This design was run with modified .lib files in place of the original ASAP7 PDK's. Gate delays, capacitances and power were changed (see the excerpt below), so these are not the results of the original ASAP7. The PDK's .lef, .gds and wire RC files are unchanged.

[config.mk]
export PLATFORM = asap7
export DESIGN_NAME = instr_decode_stage_flat
export DESIGN_NICKNAME = d
export VERILOG_FILES = /design/src/rtl/instr_decode_stage_pkg.sv /design/src/rtl/instr_decode_stage_if.sv /design/src/rtl/instr_decode_stage_fifo.sv /design/src/rtl/instr_decode_stage.sv /design/src/flat_wrapper.sv
export SDC_FILE = /design/constraint.sdc
export NUM_CORES = 1
export LEC_CHECK = 0
export BC_NLDM_LIB_FILES = /design/modified/asap7sc7p5t_AO_RVT_FF_nldm_211120.lib /design/modified/asap7sc7p5t_INVBUF_RVT_FF_nldm_220122.lib /design/modified/asap7sc7p5t_OA_RVT_FF_nldm_211120.lib /design/modified/asap7sc7p5t_SIMPLE_RVT_FF_nldm_211120.lib /design/modified/asap7sc7p5t_SEQ_RVT_FF_nldm_220123.lib
export BUFFER_PORTS_ARGS = -buffer_cell BUFx2_ASAP7_75t_R
export CORE_UTILIZATION = 57
export CORNER = BC
export DETAILED_ROUTE_END_ITERATION = 6
export HOLD_SLACK_MARGIN = 2.0
export PLACE_DENSITY_LB_ADDON = 0.08
export RECOVER_POWER = 100
export SYNTH_ARGS = -nofsm -noshare
export SYNTH_HDL_FRONTEND = slang
export SYNTH_SLANG_ARGS = --single-unit
export TNS_END_PERCENT = 50
[constraint.sdc]
# times in ps, capacitances in fF
create_clock -name clk -period 280 [get_ports clk]
set_input_delay 28 -clock clk [delete_from_list [all_inputs] [get_ports clk]]
set_output_delay 28 -clock clk [all_outputs]
set_load 0.5 [all_outputs]
[src/rtl/instr_decode_stage_pkg.sv]
// decode_pkg: default field widths, field positions, instruction classes and decoded-entry type.
package decode_pkg;
  localparam int DEF_INSTR_W = 32;
  localparam int DEF_OPC_W = 3;
  localparam int DEF_REG_W = 5;
  localparam int DEF_ADDR_W = 16;
  typedef enum logic [1:0] {
    CLS_ARITH = 2'd0,
    CLS_MEM   = 2'd1,
    CLS_CTRL  = 2'd2
  } cls_e;
  // Register specifiers sit directly below the opcode, MSB first.
  function automatic int reg_lsb(int instr_w, int opc_w, int reg_w, int idx);
    return instr_w - opc_w - (idx + 1) * reg_w;
  endfunction
  localparam int OPC_LSB = DEF_INSTR_W - DEF_OPC_W;
  localparam int REG0_LSB = reg_lsb(DEF_INSTR_W, DEF_OPC_W, DEF_REG_W, 0);
  localparam int REG1_LSB = reg_lsb(DEF_INSTR_W, DEF_OPC_W, DEF_REG_W, 1);
  localparam int REG2_LSB = reg_lsb(DEF_INSTR_W, DEF_OPC_W, DEF_REG_W, 2);
  typedef struct packed {
    logic [DEF_OPC_W-1:0]  opcode;
    logic [DEF_REG_W-1:0]  reg0;
    logic [DEF_REG_W-1:0]  reg1;
    logic [DEF_REG_W-1:0]  reg2;
    logic [DEF_ADDR_W-1:0] addr;
    cls_e                  cls;
    logic                  illegal;
  } dec_t;
endpackage

[src/rtl/instr_decode_stage_if.sv]
// instr_decode_stage_if: raw instruction input handshake and decoded-entry output handshake.
interface instr_decode_stage_if
  import decode_pkg::*;
#(
  parameter int INSTR_W = DEF_INSTR_W,
  parameter int OPC_W = DEF_OPC_W,
  parameter int REG_W = DEF_REG_W,
  parameter int ADDR_W = DEF_ADDR_W
);
  logic               in_valid;
  logic               in_ready;
  logic [INSTR_W-1:0] in_instr;
  logic               out_valid;
  logic               out_ready;
  logic [OPC_W-1:0]   out_opcode;
  logic [REG_W-1:0]   out_reg0;
  logic [REG_W-1:0]   out_reg1;
  logic [REG_W-1:0]   out_reg2;
  logic [ADDR_W-1:0]  out_addr;
  cls_e               out_class;
  logic               out_illegal;
  modport master(
    output in_valid, in_instr, out_ready,
    input  in_ready, out_valid, out_opcode, out_reg0, out_reg1, out_reg2, out_addr, out_class,
           out_illegal
  );
  modport slave(
    input  in_valid, in_instr, out_ready,
    output in_ready, out_valid, out_opcode, out_reg0, out_reg1, out_reg2, out_addr, out_class,
           out_illegal
  );
endinterface

[src/rtl/instr_decode_stage_fifo.sv]
// decode_fifo: DEPTH-entry synchronous FIFO with registered ready/valid and flush.
module decode_fifo #(
  parameter int W = 8,
  parameter int DEPTH = 2
) (
  input  logic         clk,
  input  logic         rst_n,
  input  logic         flush,
  input  logic         push,
  input  logic         pop,
  input  logic [W-1:0] wdata,
  output logic [W-1:0] rdata,
  output logic         ready_q,
  output logic         valid_q
);
  localparam int AW = $clog2(DEPTH);
  logic [W-1:0]  mem_q [DEPTH];
  logic [AW-1:0] wptr_q, rptr_q;
  logic [AW:0]   count_q, count_d;
  logic          do_push, do_pop;
  // Ready is the registered not-full flag, so a pop from a full buffer never frees a same-cycle slot.
  assign do_push = push && ready_q && !flush;
  assign do_pop = pop && valid_q && !flush;
  assign count_d = flush ? '0 : count_q + (AW+1)'(do_push) - (AW+1)'(do_pop);
  always_ff @(posedge clk) begin
    if (!rst_n) begin
      for (int i = 0; i < DEPTH; i++) mem_q[i] <= '0;
      wptr_q <= '0;
      rptr_q <= '0;
      count_q <= '0;
      ready_q <= 1'b1;
      valid_q <= 1'b0;
    end else begin
      if (do_push) mem_q[wptr_q] <= wdata;
      wptr_q <= flush ? '0 : wptr_q + AW'(do_push);
      rptr_q <= flush ? '0 : rptr_q + AW'(do_pop);
      count_q <= count_d;
      ready_q <= count_d < (AW+1)'(DEPTH);
      valid_q <= count_d != '0;
    end
  end
  assign rdata = mem_q[rptr_q];
endmodule

[src/rtl/instr_decode_stage.sv]
// instr_decode_stage: splits instruction words into fields, classifies them and buffers the result.
// Optional DECODE_STATS_EN adds saturating pop/illegal counters.
module instr_decode_stage
  import decode_pkg::*;
#(
  parameter int INSTR_W = DEF_INSTR_W,
  parameter int OPC_W = DEF_OPC_W,
  parameter int REG_W = DEF_REG_W,
  parameter int ADDR_W = DEF_ADDR_W,
  parameter int DEPTH = 2
) (
  input  logic                 clk,
  input  logic                 rst_n,
  input  logic                 flush,
  instr_decode_stage_if.slave  bus
`ifdef DECODE_STATS_EN
  ,
  output logic [31:0]          stat_total,
  output logic [31:0]          stat_illegal
`endif
);
  localparam int R0 = reg_lsb(INSTR_W, OPC_W, REG_W, 0);
  localparam int R1 = reg_lsb(INSTR_W, OPC_W, REG_W, 1);
  localparam int R2 = reg_lsb(INSTR_W, OPC_W, REG_W, 2);
  typedef struct packed {
    logic [OPC_W-1:0]  opcode;
    logic [REG_W-1:0]  reg0;
    logic [REG_W-1:0]  reg1;
    logic [REG_W-1:0]  reg2;
    logic [ADDR_W-1:0] addr;
    cls_e              cls;
    logic              illegal;
  } entry_t;
  entry_t           dec, head;
  logic [OPC_W-1:0] opc;
  assign opc = bus.in_instr[INSTR_W-1 -: OPC_W];
  always_comb begin
    dec.opcode = opc;
    dec.reg0 = bus.in_instr[R0 +: REG_W];
    dec.reg1 = bus.in_instr[R1 +: REG_W];
    dec.reg2 = bus.in_instr[R2 +: REG_W];
    dec.addr = bus.in_instr[ADDR_W-1:0];
    dec.cls = opc[OPC_W-1] ? (opc[OPC_W-2] ? CLS_CTRL : CLS_MEM) : CLS_ARITH;
    dec.illegal = &opc;
  end
  decode_fifo #(.W($bits(entry_t)), .DEPTH(DEPTH)) u_fifo (
    .clk     (clk),
    .rst_n   (rst_n),
    .flush   (flush),
    .push    (bus.in_valid),
    .pop     (bus.out_ready),
    .wdata   (dec),
    .rdata   (head),
    .ready_q (bus.in_ready),
    .valid_q (bus.out_valid)
  );
  assign bus.out_opcode = head.opcode;
  assign bus.out_reg0 = head.reg0;
  assign bus.out_reg1 = head.reg1;
  assign bus.out_reg2 = head.reg2;
  assign bus.out_addr = head.addr;
  assign bus.out_class = head.cls;
  assign bus.out_illegal = head.illegal;
`ifdef DECODE_STATS_EN
  logic        pop;
  logic [31:0] total_q, total_d, illegal_q, illegal_d;
  assign pop = bus.out_valid && bus.out_ready && !flush;
  always_comb begin
    total_d = total_q + 32'(pop && total_q != '1);
    illegal_d = illegal_q + 32'(pop && head.illegal && illegal_q != '1);
  end
  // Counters survive flush; only reset clears them.
  always_ff @(posedge clk) begin
    total_q <= rst_n ? total_d : '0;
    illegal_q <= rst_n ? illegal_d : '0;
  end
  assign stat_total = total_q;
  assign stat_illegal = illegal_q;
`endif
endmodule

[src/flat_wrapper.sv]
// flat-port wrapper written by rule: the top's interface ports become plain ports
module instr_decode_stage_flat import decode_pkg::*;
#(
  parameter int INSTR_W = DEF_INSTR_W,
  parameter int OPC_W = DEF_OPC_W,
  parameter int REG_W = DEF_REG_W,
  parameter int ADDR_W = DEF_ADDR_W,
  parameter int DEPTH = 2
)
  (clk, rst_n, flush, bus_in_valid, bus_in_instr, bus_out_ready, bus_in_ready, bus_out_valid, bus_out_opcode, bus_out_reg0, bus_out_reg1, bus_out_reg2, bus_out_addr, bus_out_class, bus_out_illegal);
  instr_decode_stage_if #(.INSTR_W(INSTR_W), .OPC_W(OPC_W), .REG_W(REG_W), .ADDR_W(ADDR_W)) bus_i ();
  input  logic clk;
  input  logic rst_n;
  input  logic flush;
  input wire logic [$bits(bus_i.in_valid)-1:0] bus_in_valid;
  input wire logic [$bits(bus_i.in_instr)-1:0] bus_in_instr;
  input wire logic [$bits(bus_i.out_ready)-1:0] bus_out_ready;
  output wire logic [$bits(bus_i.in_ready)-1:0] bus_in_ready;
  output wire logic [$bits(bus_i.out_valid)-1:0] bus_out_valid;
  output wire logic [$bits(bus_i.out_opcode)-1:0] bus_out_opcode;
  output wire logic [$bits(bus_i.out_reg0)-1:0] bus_out_reg0;
  output wire logic [$bits(bus_i.out_reg1)-1:0] bus_out_reg1;
  output wire logic [$bits(bus_i.out_reg2)-1:0] bus_out_reg2;
  output wire logic [$bits(bus_i.out_addr)-1:0] bus_out_addr;
  output wire logic [$bits(bus_i.out_class)-1:0] bus_out_class;
  output wire logic [$bits(bus_i.out_illegal)-1:0] bus_out_illegal;
  assign bus_i.in_valid = bus_in_valid;
  assign bus_i.in_instr = bus_in_instr;
  assign bus_i.out_ready = bus_out_ready;
  assign bus_in_ready = bus_i.in_ready;
  assign bus_out_valid = bus_i.out_valid;
  assign bus_out_opcode = bus_i.out_opcode;
  assign bus_out_reg0 = bus_i.out_reg0;
  assign bus_out_reg1 = bus_i.out_reg1;
  assign bus_out_reg2 = bus_i.out_reg2;
  assign bus_out_addr = bus_i.out_addr;
  assign bus_out_class = bus_i.out_class;
  assign bus_out_illegal = bus_i.out_illegal;
  instr_decode_stage #(.INSTR_W(INSTR_W), .OPC_W(OPC_W), .REG_W(REG_W), .ADDR_W(ADDR_W), .DEPTH(DEPTH)) u_core (.clk(clk), .rst_n(rst_n), .flush(flush), .bus(bus_i));
endmodule
[asap7_excerpts/config.mk]
# Excerpt of asap7/config.mk
# A value set with ?= is a default, which the design's own settings replace.
export DONT_USE_CELLS          = *x1p*_ASAP7* *xp*_ASAP7*
export DONT_USE_CELLS          += SDF* ICG*
export IO_PLACER_H             ?= M4
export IO_PLACER_V             ?= M5
export MIN_ROUTING_LAYER       ?= M2
export MIN_CLK_ROUTING_LAYER   ?= M4
export MAX_ROUTING_LAYER       ?= M7
[asap7_excerpts/tech.lef]
# Excerpt of asap7/lef/asap7_tech_1x_201209.lef
LAYER M2
  TYPE ROUTING ;
  DIRECTION HORIZONTAL ;
  WIDTH 0.018 ;
  PITCH 0.045 0.036 ;
END M2
LAYER M3
  TYPE ROUTING ;
  DIRECTION VERTICAL ;
  PITCH 0.036 ;
  WIDTH 0.018 ;
END M3
LAYER M4
  TYPE ROUTING ;
  DIRECTION HORIZONTAL ;
  PITCH 0.048 ;
  WIDTH 0.024 ;
END M4
LAYER M5
  TYPE ROUTING ;
  DIRECTION VERTICAL ;
  PITCH 0.048 ;
  WIDTH 0.024 ;
END M5
LAYER M6
  TYPE ROUTING ;
  DIRECTION HORIZONTAL ;
  PITCH 0.064 ;
  WIDTH 0.032 ;
END M6
LAYER M7
  TYPE ROUTING ;
  DIRECTION VERTICAL ;
  PITCH 0.064 ;
  WIDTH 0.032 ;
  TYPE ROUTING ;
  DIRECTION VERTICAL ;
END M7
# Excerpt of asap7/lef/asap7sc7p5t_28_R_1x_220121a.lef
SITE asap7sc7p5t
  CLASS CORE ;
  SIZE 0.054 BY 0.270 ;
END asap7sc7p5t
[asap7_excerpts/setRC.tcl]
# Excerpt of asap7/setRC.tcl
# Resistance in kohm and capacitance in fF, per um of wire. Final timing uses extracted values instead.
set_layer_rc -layer M2 -resistance 4.62311E-02 -capacitance 1.84542E-01
set_layer_rc -layer M3 -resistance 3.63251E-02 -capacitance 1.53955E-01
set_layer_rc -layer M4 -resistance 2.03083E-02 -capacitance 1.89434E-01
set_layer_rc -layer M5 -resistance 1.93005E-02 -capacitance 1.71593E-01
set_layer_rc -layer M6 -resistance 1.18619E-02 -capacitance 1.76146E-01
set_layer_rc -layer M7 -resistance 1.25311E-02 -capacitance 1.47030E-01
set_wire_rc -signal -resistance 3.23151E-02 -capacitance 1.73323E-01
set_wire_rc -clock -resistance 5.13971E-02 -capacitance 1.44549E-01
[asap7_excerpts/modified/cells.lib]
/* modified .lib (not the original values) */
/* Excerpt of the modified library that the flow read. Cells: for some kinds of gate, the type with
   the most instances after synthesis (run 1). It also covers part of the worst setup path after
   layout (run 1). Delay tables are given for some arcs of that path, cut to the rows and columns
   near its slews and loads. Where several tables fit an arc's edges, the slowest sets its delay;
   tables that set no delay on this path are left out. The other tables are samples, cut to their
   first index points. All files have the units and conditions of the first. Other cells, attributes
   and tables are omitted. */
/* /design/modified/asap7sc7p5t_AO_RVT_FF_nldm_211120.lib (modified) */
library (asap7sc7p5t_AO_RVT_FF_nldm_211120) {
  delay_model : table_lookup;
  capacitive_load_unit (1,ff);
  leakage_power_unit : "1pW";
  time_unit : "1ps";
  voltage_unit : "1V";
  nom_voltage : 0.77;
  lu_table_template (delay_template_7x7_x1) {
    variable_1 : input_net_transition;
    variable_2 : total_output_net_capacitance;
  }
  power_lut_template (power_template_7x7_x1) {
    variable_1 : input_transition_time;
    variable_2 : total_output_net_capacitance;
  }
  cell (AO22x2_ASAP7_75t_R) {
    area : 0.1458;
    leakage_power () {
      value : 80.1392;
    }
    pin (Y) {
      direction : output;
      function : "(A1 * A2) + (B1 * B2)";
      timing () {
        related_pin : "A1";
        timing_sense : positive_unate;
        timing_type : combinational;
        cell_rise (delay_template_7x7_x1) {
          index_1 ("5, 10");
          index_2 ("1.44, 2.88");
          values ( \
            "29.867, 34.6756", \
            "31.6244, 36.4037" \
          );
        }
      }
      internal_power () {
        related_pin : "B2";
        when : "(!A1 * !A2 * B1)";
        rise_power (power_template_7x7_x1) {
          index_1 ("5, 10, 20");
          index_2 ("1.44, 2.88");
          values ( \
            "0.13638, 0.142258", \
            "0.132066, 0.137599", \
            "0.128884, 0.132732" \
          );
        }
      }
    }
    pin (A1) {
      direction : input;
      capacitance : 0.400893;
    }
    pin (A2) {
      direction : input;
      capacitance : 0.43571;
    }
    pin (B1) {
      direction : input;
      capacitance : 0.426567;
    }
    pin (B2) {
      direction : input;
      capacitance : 0.454136;
    }
  }
}
/* /design/modified/asap7sc7p5t_INVBUF_RVT_FF_nldm_220122.lib (modified) */
library (asap7sc7p5t_INVBUF_RVT_FF_nldm_211120) {
  lu_table_template (delay_template_7x7_x1) {
    variable_1 : input_net_transition;
    variable_2 : total_output_net_capacitance;
  }
  power_lut_template (power_template_7x7_x1) {
    variable_1 : input_transition_time;
    variable_2 : total_output_net_capacitance;
  }
  cell (BUFx2_ASAP7_75t_R) {
    area : 0.0729;
    pin (Y) {
      direction : output;
      function : "A";
      timing () {
        related_pin : "A";
        timing_sense : positive_unate;
        timing_type : combinational;
        cell_rise (delay_template_7x7_x1) {
          index_1 ("5, 10, 20");
          index_2 ("1.44, 2.88");
          values ( \
            "15.5279, 18.3264", \
            "17.3938, 20.1851", \
            "20.7003, 23.4742" \
          );
        }
      }
    }
    pin (A) {
      direction : input;
      capacitance : 0.496256;
    }
  }
  cell (BUFx6f_ASAP7_75t_R) {
    area : 0.1458;
    leakage_power () {
      value : 164.386;
    }
    pin (Y) {
      direction : output;
      function : "A";
      timing () {
        related_pin : "A";
        timing_sense : positive_unate;
        timing_type : combinational;
        cell_fall (delay_template_7x7_x1) {
          index_1 ("20, 40");
          index_2 ("23.04, 46.08");
          values ( \
            "31.0297, 42.2445", \
            "36.7598, 48.0138" \
          );
        }
      }
      internal_power () {
        related_pin : "A";
        rise_power (power_template_7x7_x1) {
          index_1 ("5, 10, 20");
          index_2 ("2.88, 5.76");
          values ( \
            "0.624233, 0.64974", \
            "0.608974, 0.633025", \
            "0.602295, 0.619738" \
          );
        }
      }
    }
    pin (A) {
      direction : input;
      capacitance : 1.14652;
    }
  }
  cell (INVx1_ASAP7_75t_R) {
    area : 0.04374;
    leakage_power () {
      value : 30.3331;
    }
    pin (Y) {
      direction : output;
      function : "!A";
      timing () {
        related_pin : "A";
        timing_sense : negative_unate;
        timing_type : combinational;
        cell_rise (delay_template_7x7_x1) {
          index_1 ("5, 10");
          index_2 ("0.72, 1.44, 2.88");
          values ( \
            "5.86879, 8.10032, 12.47", \
            "7.5389, 10.0005, 14.3505" \
          );
        }
      }
    }
    pin (A) {
      direction : input;
      capacitance : 0.704227;
    }
  }
}
/* /design/modified/asap7sc7p5t_OA_RVT_FF_nldm_211120.lib (modified) */
library (asap7sc7p5t_OA_RVT_FF_nldm_211120) {
  lu_table_template (delay_template_7x7_x1) {
    variable_1 : input_net_transition;
    variable_2 : total_output_net_capacitance;
  }
  cell (OA21x2_ASAP7_75t_R) {
    area : 0.10206;
    leakage_power () {
      value : 100.634;
    }
    pin (Y) {
      direction : output;
      function : "(A1 * B) + (A2 * B)";
      timing () {
        related_pin : "B";
        timing_sense : positive_unate;
        timing_type : combinational;
        when : "(A1 * !A2)";
        cell_rise (delay_template_7x7_x1) {
          index_1 ("20, 40, 80");
          index_2 ("1.44, 2.88");
          values ( \
            "26.8829, 30.4978", \
            "30.8325, 34.5416", \
            "36.5169, 40.3007" \
          );
        }
      }
    }
    pin (A1) {
      direction : input;
      capacitance : 0.482318;
    }
    pin (A2) {
      direction : input;
      capacitance : 0.505822;
    }
    pin (B) {
      direction : input;
      capacitance : 0.49633;
    }
  }
}
/* /design/modified/asap7sc7p5t_SIMPLE_RVT_FF_nldm_211120.lib (modified) */
library (asap7sc7p5t_SIMPLE_RVT_FF_nldm_250407) {
  lu_table_template (delay_template_7x7) {
    variable_1 : input_net_transition;
    variable_2 : total_output_net_capacitance;
  }
  cell (AND2x2_ASAP7_75t_R) {
    area : 0.08748;
    cell_leakage_power : 55.7476;
    leakage_power () {
      value : 55.7476;
    }
    pin (Y) {
      direction : output;
      function : "(A * B)";
      timing () {
        related_pin : "A";
        timing_sense : positive_unate;
        timing_type : combinational;
        cell_rise (delay_template_7x7) {
          index_1 ("5, 10");
          index_2 ("1.44, 2.88, 5.76");
          values ( \
            "26.241, 30.7343, 38.4852", \
            "27.9926, 32.4815, 40.2222" \
          );
        }
      }
    }
    pin (A) {
      direction : input;
      capacitance : 0.429801;
    }
    pin (B) {
      direction : input;
      capacitance : 0.438528;
    }
  }
  cell (NAND2x1_ASAP7_75t_R) {
    area : 0.08748;
    cell_leakage_power : 35.7812;
    leakage_power () {
      value : 35.7812;
    }
    pin (Y) {
      direction : output;
      function : "(!A) + (!B)";
      timing () {
        related_pin : "A";
        timing_sense : negative_unate;
        timing_type : combinational;
        cell_rise (delay_template_7x7) {
          index_1 ("20, 40, 80");
          index_2 ("0.72, 1.44, 2.88");
          values ( \
            "17.7038, 21.1549, 27.0202", \
            "23.7492, 28.1845, 35.8268", \
            "32.583, 38.4008, 48.4662" \
          );
        }
      }
    }
    pin (A) {
      direction : input;
      capacitance : 0.809235;
    }
    pin (B) {
      direction : input;
      capacitance : 0.810412;
    }
  }
  cell (NOR3x1_ASAP7_75t_R) {
    area : 0.16038;
    cell_leakage_power : 24.7282;
    leakage_power () {
      value : 24.7282;
    }
    pin (Y) {
      direction : output;
      function : "(!A * !B * !C)";
      timing () {
        related_pin : "A";
        timing_sense : negative_unate;
        timing_type : combinational;
        cell_rise (delay_template_7x7) {
          index_1 ("5, 10");
          index_2 ("0.72, 1.44, 2.88");
          values ( \
            "7.13852, 9.33485, 13.5572", \
            "8.58834, 10.8141, 15.0483" \
          );
        }
      }
    }
    pin (A) {
      direction : input;
      capacitance : 1.00466;
    }
    pin (B) {
      direction : input;
      capacitance : 0.977543;
    }
    pin (C) {
      direction : input;
      capacitance : 0.95004;
    }
  }
  cell (OR3x1_ASAP7_75t_R) {
    area : 0.08748;
    cell_leakage_power : 64.798;
    leakage_power () {
      value : 64.798;
    }
    pin (Y) {
      direction : output;
      function : "(A) + (B) + (C)";
      timing () {
        related_pin : "A";
        timing_sense : positive_unate;
        timing_type : combinational;
        cell_rise (delay_template_7x7) {
          index_1 ("5, 10, 20");
          index_2 ("0.72, 1.44");
          values ( \
            "14.8784, 17.9785", \
            "16.9744, 20.0783", \
            "19.8373, 22.9859" \
          );
        }
      }
    }
    pin (A) {
      direction : input;
      capacitance : 0.666769;
    }
    pin (B) {
      direction : input;
      capacitance : 0.625451;
    }
    pin (C) {
      direction : input;
      capacitance : 0.659193;
    }
  }
  cell (XNOR2x2_ASAP7_75t_R) {
    area : 0.16038;
    cell_leakage_power : 158.996;
    leakage_power () {
      value : 158.996;
    }
    pin (Y) {
      direction : output;
      function : "(A * B) + (!A * !B)";
      timing () {
        related_pin : "A";
        timing_sense : non_unate;
        timing_type : combinational;
        cell_rise (delay_template_7x7) {
          index_1 ("5, 10, 20");
          index_2 ("1.44, 2.88, 5.76");
          values ( \
            "35.8721, 39.7947, 46.8372", \
            "37.8709, 41.8029, 48.8382", \
            "41.3693, 45.2962, 52.3498" \
          );
        }
      }
    }
    pin (A) {
      direction : input;
      capacitance : 0.822502;
    }
    pin (B) {
      direction : input;
      capacitance : 0.770898;
    }
  }
}
/* /design/modified/asap7sc7p5t_SEQ_RVT_FF_nldm_220123.lib (modified) */
library (asap7sc7p5t_SEQ_RVT_FF_nldm_220123) {
  lu_table_template (delay_template_7x7) {
    variable_1 : input_net_transition;
    variable_2 : total_output_net_capacitance;
  }
  power_lut_template (passive_power_template_7x1) {
    variable_1 : input_transition_time;
  }
  cell (DFFHQNx1_ASAP7_75t_R) {
    area : 0.2916;
    leakage_power () {
      value : 85.8979;
    }
    pin (QN) {
      direction : output;
      function : "IQN";
    }
    pin (CLK) {
      direction : input;
      capacitance : 0.53767;
      internal_power () {
        when : "(!D * !QN)";
        fall_power (passive_power_template_7x1) {
          index_1 ("5, 10, 20");
          values ( \
            "0.554753, 0.550275, 0.54629" \
          );
        }
      }
    }
    pin (D) {
      direction : input;
      capacitance : 0.639991;
    }
    ff (IQN,IQNN) {
      clocked_on : "CLK";
      next_state : "!D";
    }
  }
  cell (DFFHQNx2_ASAP7_75t_R) {
    area : 0.30618;
    pin (QN) {
      direction : output;
      function : "IQN";
      timing () {
        related_pin : "CLK";
        timing_sense : non_unate;
        timing_type : rising_edge;
        cell_fall (delay_template_7x7) {
          index_1 ("10, 20, 40, 80");
          index_2 ("1.44, 2.88");
          values ( \
            "53.4754, 58.7431", \
            "57.0025, 62.2693", \
            "62.1047, 67.3673", \
            "68.7756, 74.0435" \
          );
        }
      }
    }
    pin (CLK) {
      direction : input;
      capacitance : 0.537618;
    }
    pin (D) {
      direction : input;
      capacitance : 0.6402;
    }
    ff (IQN,IQNN) {
      clocked_on : "CLK";
      next_state : "!D";
    }
  }
}
The following results are with the modified .lib, not the original.
=== The excerpt's cells in the synthesized netlist (run 1) ===
{| class="wikitable"
|+ Cells by type
! cell !! count !! area (um2)
|-
| INVx1 || 77 || 3.368
|-
| DFFHQNx1 || 76 || 22.162
|-
| BUFx6f || 65 || 9.477
|-
| AO22x2 || 60 || 8.748
|-
| OA21x2 || 42 || 4.287
|-
| NAND2x1 || 37 || 3.237
|-
| BUFx2 || 27 || 1.968
|-
| AND2x2 || 4 || 0.350
|-
| OR3x1 || 3 || 0.262
|-
| XNOR2x2 || 2 || 0.321
|-
| NOR3x1 || 1 || 0.160
|-
| types not in the excerpt (16) || 28 || 3.543
|-
| all cells || 422 || 57.883
|}

=== Cell delays on the worst setup path of the routed design (run 1) ===
Extracted parasitics: loads include the wires, and delays are computed at the effective capacitance, not at the whole load.

* Kind: register -> output
* Clock arrival at the launching flip-flop: 55.0 ps

{| class="wikitable"
|+ Arc by arc
! cell !! arc !! edges !! wire delay to the input (ps) !! input transition (ps) !! load (fF) !! arc delay (ps)
|-
| DFFHQNx2 || CLK -> QN || rise -> fall || 0.0 || 31.6 || 2.44 || 63.6
|-
| BUFx6f || A -> Y || fall -> fall || 0.2 || 25.1 || 34.19 || 34.9
|-
| NAND2x1 || A -> Y || fall -> rise || 3.0 || 45.2 || 0.61 || 24.1
|-
| OA21x2 || B -> Y || rise -> rise || 0.1 || 24.4 || 0.97 || 26.5
|-
| BUFx2 || A -> Y || rise -> rise || 0.2 || 11.8 || 0.84 || 16.8
|}

* Arrival time: 224.4 ps
* Data required time: 252.0 ps
* Setup slack: 27.6 ps

The following results are with the modified .lib, not the original.
==> results of run 1 <==
-- layer usage --
metal  up-vias  part of all wire (%)
M7           -                     0
M6           0                     0
M5           0                   4.7
M4          46                   8.5
M3         149                    44
M2        1713                    43
M1        1378                     -
-- registers in the layout, indices dropped and copies added (netlist names) --
| name | count |
|---|---|
| u_core.u_fifo.mem_q | 70 |
| u_core.u_fifo.count_q | 2 |
| u_core.u_fifo.ready_q | 1 |
| u_core.u_fifo.rptr_q | 1 |
| u_core.u_fifo.valid_q | 1 |
| u_core.u_fifo.wptr_q | 1 |
-- where the power goes --
group | leakage, uW | switching [uW] | internal [uW]
registers | 0.00712 | 7.09 | 322
logic | 0.0147 | 34.0 | 48.3
clock network | 0.000568 | 135 | 82.9
-- cell usage after synthesis --
master    instances
XOR2x2            1
AOI211x1          1
INVx2             3
OAI21x1           1
AO32x1            6
OA21x2           42
AOI22x1           1
OR3x2             1
INVx1            77
AO221x2           1
BUFx6f           65
AO22x1            4
BUFx2            27
XNOR2x2           2
DFFHQNx1         76
OA211x2           1
NOR3x1            1
AND4x2            1
BUFx3             1
NAND2x1          37
AND4x1            1
AND3x1            2
AO22x2           60
OR4x1             1
OR3x1             3
AND2x2            4
AND5x2            2
-- critical path, stage by stage (launching register included) --
cell      delay (ps)
DFFHQNx2          64
BUFx6f            35
NAND2x1           24
OA21x2            27
BUFx2             17
-- how the worst max path moves through the flow --
stage / startpoint / to / slack (ps) / depth (start not counted)
floorplan: u_core.u_fifo.ready_q / u_core.u_fifo.mem_q[0][10] / 63 / 5
global placement: u_core.u_fifo.ready_q / u_core.u_fifo.mem_q[1][23] / 32 / 4
detailed placement: u_core.u_fifo.ready_q / u_core.u_fifo.mem_q[1][22] / 30 / 4
CTS: u_core.u_fifo.rptr_q / bus_out_class[0] / 5 / 4
global route: u_core.u_fifo.rptr_q / bus_out_class[0] / 16 / 4
finish: u_core.u_fifo.rptr_q / bus_out_class[0] / 28 / 4
-- logic make-up (layout without fill, tap and decap cells) --
family,count (synthesis),in the layout,share of synthesized area [%]
DFF,76,76,38.29
buffers and inverters,173,210,26.05
xor gates and xnor gates,3,3,0.8312
AOI/OAI and AO/OA,117,117,25.87
and+or+nand+nor,53,53,8.967
-- stage by stage --
stage	worst slack (ps)	total power (uW)	instance area [um^2]	hold WS (ps)
after floorplan	62.82	415.7	57.88	42.73
after global placement	31.68	418.8	54.69	53.96
after detailed placement	29.78	419.0	54.69	54.18
after CTS	4.851	638.5	58.29	4.542
after global routing	16.31	652.0	57.49	2.863
final	27.58	629.7	57.49	6.950
-- area by class of cell --
class | instances | area, um^2
fillers | 568 | 42.85
flip-flops and latches | 76 | 22.18
multi-input cells | 173 | 19.74
repair buffers | 115 | 8.617
inverters | 80 | 3.528
well taps | 74 | 2.158
clock buffers | 13 | 1.152
clock inverters | 2 | 0.1166
-- repair_timing --
| item | CTS | global route |
|---|---|---|
| hold buffers | 32 | 1 |
| setup buffers | 0 | 1 |
| endpoints found under the setup margin | 0 | 13 |
| endpoints found under the hold margin | 66 | 1 |
| gates resized for setup | 0 | 0 |
-- placed cells by master, fill, tap and decap left out --
cell type / Yosys / routed
BUFx2: 27 / 120
INVx1: 77 / 78
DFFHQNx1: 76 / 75
AO22x1: 4 / 53
OA21x2: 42 / 42
NAND2x1: 37 / 37
AO22x2: 60 / 11
AO32x1: 6 / 6
BUFx6f: 65 / 5
INVx2: 3 / 4
OR3x1: 3 / 4
AND2x2: 4 / 4
AND3x1: 2 / 2
XNOR2x2: 2 / 2
BUFx4: 0 / 2
AND5x1: 0 / 1
NOR3x1: 1 / 1
AND5x2: 2 / 1
XOR2x2: 1 / 1
AND4x2: 1 / 1
AND4x1: 1 / 1
AOI22x1: 1 / 1
AO221x2: 1 / 1
AOI211x1: 1 / 1
OR4x1: 1 / 1
OA211x2: 1 / 1
OAI21x1: 1 / 1
BUFx3: 1 / 1
DFFHQNx2: 0 / 1
==> out/qor.txt, run 1 <==
run status = finished, final reports clean
layout cell share with drive strength beyond 1 = 42.92%
DRT Pass-1 Iters = 3
DRC violations left = 0
routability cong. = 0.5191
ANT cells = 0
DR WL/cell = 1.608 um
crit path time final = 252.4 ps
GR Layer Usage M4 = 3.026%
later-pin clock latency in the skew report = 55 ps
Worst Tran Pin Value = 83.76 ps
WL M2 = 366 um
hold depth = 3
Worst-path clk slew = 32 ps
Via-to-Cell Ratio = 6.165
Clock Path Buffers = 2
Max-Cap Viols = 0
via count = 3286
pin count of the biggest net entering global routing = 45
GR peak layer = M2
TritonCTS clock tree = done
GRT M2 Usage = 17.15%
H-tree depth = 3
Final Max Slew Viols = 0
remaining global-route overflow = 0
Unique masters post-synth = 27
GRT M3 Usage = 13.35%
first-pass GRT wire length = 1418 um
Reg2Reg Setup Slack = 28 ps
M4 wire length = 73 um
GRT Overall Usage = 7.429%
Final period util = 90.15%
root buffer cell = BUFx2
hpwl dp = 571.7 um
Starting Density = 57.69%
top cell type's share of synthesized area = 38.29%
vias in the first global route = 3193
top post-synthesis cells by area = DFFHQNx1 (38%), BUFx6f (16%), AO22x2 (15%)
Net Count, Synth = 459
Critical Path End Type = primary output
RSZ-0062 raised after global routing = false
Max VDD drop = 3.146 mV
crit path kind = flop to primary output
fin util = 57.29%
post-synthesis sequential area ratio = 38.29%
final-stage net count = 492
#FFs+latches synth = 76
HP Class = input pin to flop
port bufs = 75
fmax = 3962 MHz
Post-Layout Cell Count = 533
TritonCTS sink count = 76
reg2reg path depth = 4
Post-Syn Area per Cell = 0.1372 um^2
critical path required time = 252 ps
P&R area growth vs syn = -0.6809%
pwr dens = 10950 nW/um^2
Fin. Hold Viols = 0
Die H = 12.08 um
relative slew slack = 73.83%
Std-Cell Rows = 37
top cell type by total area after synthesis = DFFHQNx1
die width = 12.08 um
Post-DRT Antenna Nets = 0
M3 wire length = 377 um
highest net fanout along the worst path = 44
DRT Wirelength = 857 um
synthesized cell area = 57.88 um^2
Final Skew = 4.139 ps
WHS Endpoint = u_core.u_fifo.mem_q[1][29]
Inst Count DP = 484
total CTS buffers = 9
reg-to-reg startpoint = u_core.u_fifo.ready_q
Hold Crit Start = bus_in_instr[24]
P_leak = 0.02238 uW
initial drt markers = 58
final setup fails = 0
critical path startpoint category = flop
Mapped Cells = 422
core area = 100.3 um^2
# IOs = 76
Setup TNS = 0 ps
Reg-to-Reg End = u_core.u_fifo.mem_q[0][26]
Die Footprint = 145.9 um^2
WP data arrival = 224 ps
Warnings, synthesis = 1
(Power assumes the default switching activity.)
==> run 2, diff against run 1 <==
CTS_CLUSTER_DIAMETER = 15   (was unset)
REMOVE_ABC_BUFFERS = 1   (was unset)
The following results are with the modified .lib, not the original.
==> run 2 against run 1 <==
  * Count of clock-buffer cells in the layout up 1
  * Cell count grew 2.8%
  * Non-clock buffer count up 14
  * Critical endpoint is now bus_out_reg2[0]
  * Largest power group unchanged
  * Highest routed layer unchanged
==> out/qor.txt, run 2 (synthesis results as in run 1) <==
run status = finished, final reports clean (unchanged)
Die Footprint = 145.9 um^2 (unchanged)
final-stage net count = 506 (was 492)
Worst Tran Pin Value = 88.34 ps (was 83.76 ps)
Inst Count DP = 484 (unchanged)
TritonCTS sink count = 76 (unchanged)
Tot Pwr = 700.1 uW (was 629.7 uW)
DRT Pass-1 Iters = 3 (unchanged)
Final period util = 91.06% (was 90.15%)
routability cong. = 0.4971 (was 0.5191)
Setup TNS = 0 ps (unchanged)
vias in the first global route = 3266 (was 3193)
remaining global-route overflow = 0 (unchanged)
RSZ-0062 raised after global routing = false (unchanged)
CP Cell Sequence = BUFx6f -> NAND2x1 -> OA21x2 -> BUFx2 (unchanged)
# resized after CTS = 0 (unchanged)
Max VDD drop = 4.054 mV (was 3.146 mV)
GRT Overall Usage = 7.553% (was 7.429%)
initial drt markers = 92 (was 58)
Via-to-Cell Ratio = 6.060 (was 6.165)
critical path required time = 252 ps (about the same)
root buffer cell = BUFx2 (unchanged)
DRC violations left = 0 (unchanged)
via count = 3321 (was 3286)
largest register by flop count = u_core.u_fifo.mem_q (unchanged)
Final Max Slew Viols = 0 (unchanged)
Max-Cap Viols = 0 (unchanged)
Post-Layout Cell Count = 548 (was 533)
Final Skew = 3.817 ps (was 4.139 ps)
P_leak = 0.02310 uW (was 0.02238 uW)
Clock Path Buffers = 2 (unchanged)
Starting Density = 57.69% (unchanged)
later-pin clock latency in the skew report = 56 ps (was 55 ps)
Regs by FF count = u_core.u_fifo.mem_q x70, u_core.u_fifo.count_q x2 (unchanged)
fmax = 3922 MHz (was 3962 MHz)
commonest non-fill, non-tap cells in the layout = BUFx2 (133), INVx1 (78), DFFHQNx1 (76) (was BUFx2 (120), INVx1 (78), DFFHQNx1 (75))
commonest non-fill, non-tap cell in the layout = BUFx2 (unchanged)
HP Class = input pin to flop (unchanged)
Die H = 12.08 um (unchanged)
ANT cells = 0 (unchanged)
total CTS buffers = 9 (unchanged)
Min Hold Slack = 6.507 ps (was 6.950 ps)
hpwl dp = 585.4 um (was 571.7 um)
Worst-path clk slew = 33 ps (was 32 ps)
critical path's slowest cell = DFFHQNx1 (was DFFHQNx2)
core area = 100.3 um^2 (unchanged)
H-tree depth = 3 (unchanged)
crit path time final = 255.0 ps (was 252.4 ps)
relative slew slack = 72.39% (was 73.83%)
pin count of the biggest net entering global routing = 36 (was 45)
layout cell share with drive strength beyond 1 = 43.04% (was 42.92%)
Fin. Hold Viols = 0 (unchanged)
critical path startpoint category = flop (unchanged)
P&R area growth vs syn = 2.191% (was -0.6809%)
TritonCTS clock tree = done (unchanged)
port bufs = 75 (unchanged)
die width = 12.08 um (unchanged)
crit path kind = flop to primary output (unchanged)
max FFs per register = 70 (unchanged)
DR WL/cell = 1.599 um (was 1.608 um)
first-pass GRT wire length = 1434 um (was 1418 um)
final setup fails = 0 (unchanged)
DRT Wirelength = 876 um (was 857 um)
Largest delay share family, worst path = flip-flops (unchanged)
Std-Cell Rows = 37 (unchanged)
WP data arrival = 227 ps (was 224 ps)
Slowest Stage Delay on Critical Path = 68 ps (was 64 ps)
Post-DRT Antenna Nets = 0 (unchanged)
# IOs = 76 (unchanged)
highest net fanout along the worst path = 28 (was 44)
Critical Path End Type = primary output (unchanged)
Buf+Inv Stages, Crit Path = 2 (unchanged)
pwr dens = 11840 nW/um^2 (was 10950 nW/um^2)
==> run 2: cell count changes in the layout (fill, tap and decap cells not counted), sizes merged <==
cell,previous run,this run
BUF,128,143
==> run 2: metal layers <==
layer	wire [um]	up-vias	global-route usage [%]	share of wire, %
M4	59	55	2.459	6.7
M7	0	-	0	0
M3	403	136	14.45	46
M2	367	1723	16.60	42
M1	-	1407	-	-
M5	46	0	3.745	5.3
M6	0	0	0	0
==> run 2: area by class of cell <==
type | count | area, um^2
clock buffer | 14 | 1.735
clock inverter | 2 | 0.1166
fill | 577 | 41.19
inverter | 80 | 3.528
multi-input combinational | 173 | 19.80
sequential | 76 | 22.16
tap | 74 | 2.158
timing repair buffer | 129 | 9.652
==> run 2: what timing repair did <==
| action | CTS | global route |
|---|---|---|
| hold buffers | 32 | 14 |
| hold endpoints to repair | 70 | 14 |
| setup endpoints to repair | 4 | 0 |
| setup buffers | 2 | 0 |
==> run 2: path summary, 6_finish.rpt <==
path,slack (ps),cells past startpoint,end,start
max,25,4,bus_out_reg2[0],u_core.u_fifo.rptr_q
min,7,3,u_core.u_fifo.mem_q[1][31],bus_in_instr[26]
max reg2reg,29,4,u_core.u_fifo.mem_q[1][28],u_core.u_fifo.ready_q
min reg2reg,66,2,u_core.u_fifo.mem_q[1][2],u_core.u_fifo.mem_q[1][2]
==> run 2: metrics by stage <==
step                cell area (um^2)  setup slack, ps  util [%]
floorplan                      46.35           -78.99         -
global placement               54.69            26.45     54.50
detailed placement             54.69            24.57     54.50
CTS                            59.05            22.98     58.85
global route                   59.15            12.33     58.95
finish                         59.15            25.03     58.95
==> run 2: worst reg2reg max path, stage by stage, from the launching register on <==
cell and delay, ps:
DFFHQNx1 55, OR3x1 49, OA21x2 56, BUFx2 44, AO22x1 45
==> run 2: report_power, final <==
group / internal [uW] / switching (uW) / leakage [uW]
sequential: 322 / 7.33 / 0.00709
combinational: 50.3 / 34.4 / 0.0150
clock: 141 / 145 / 0.000965
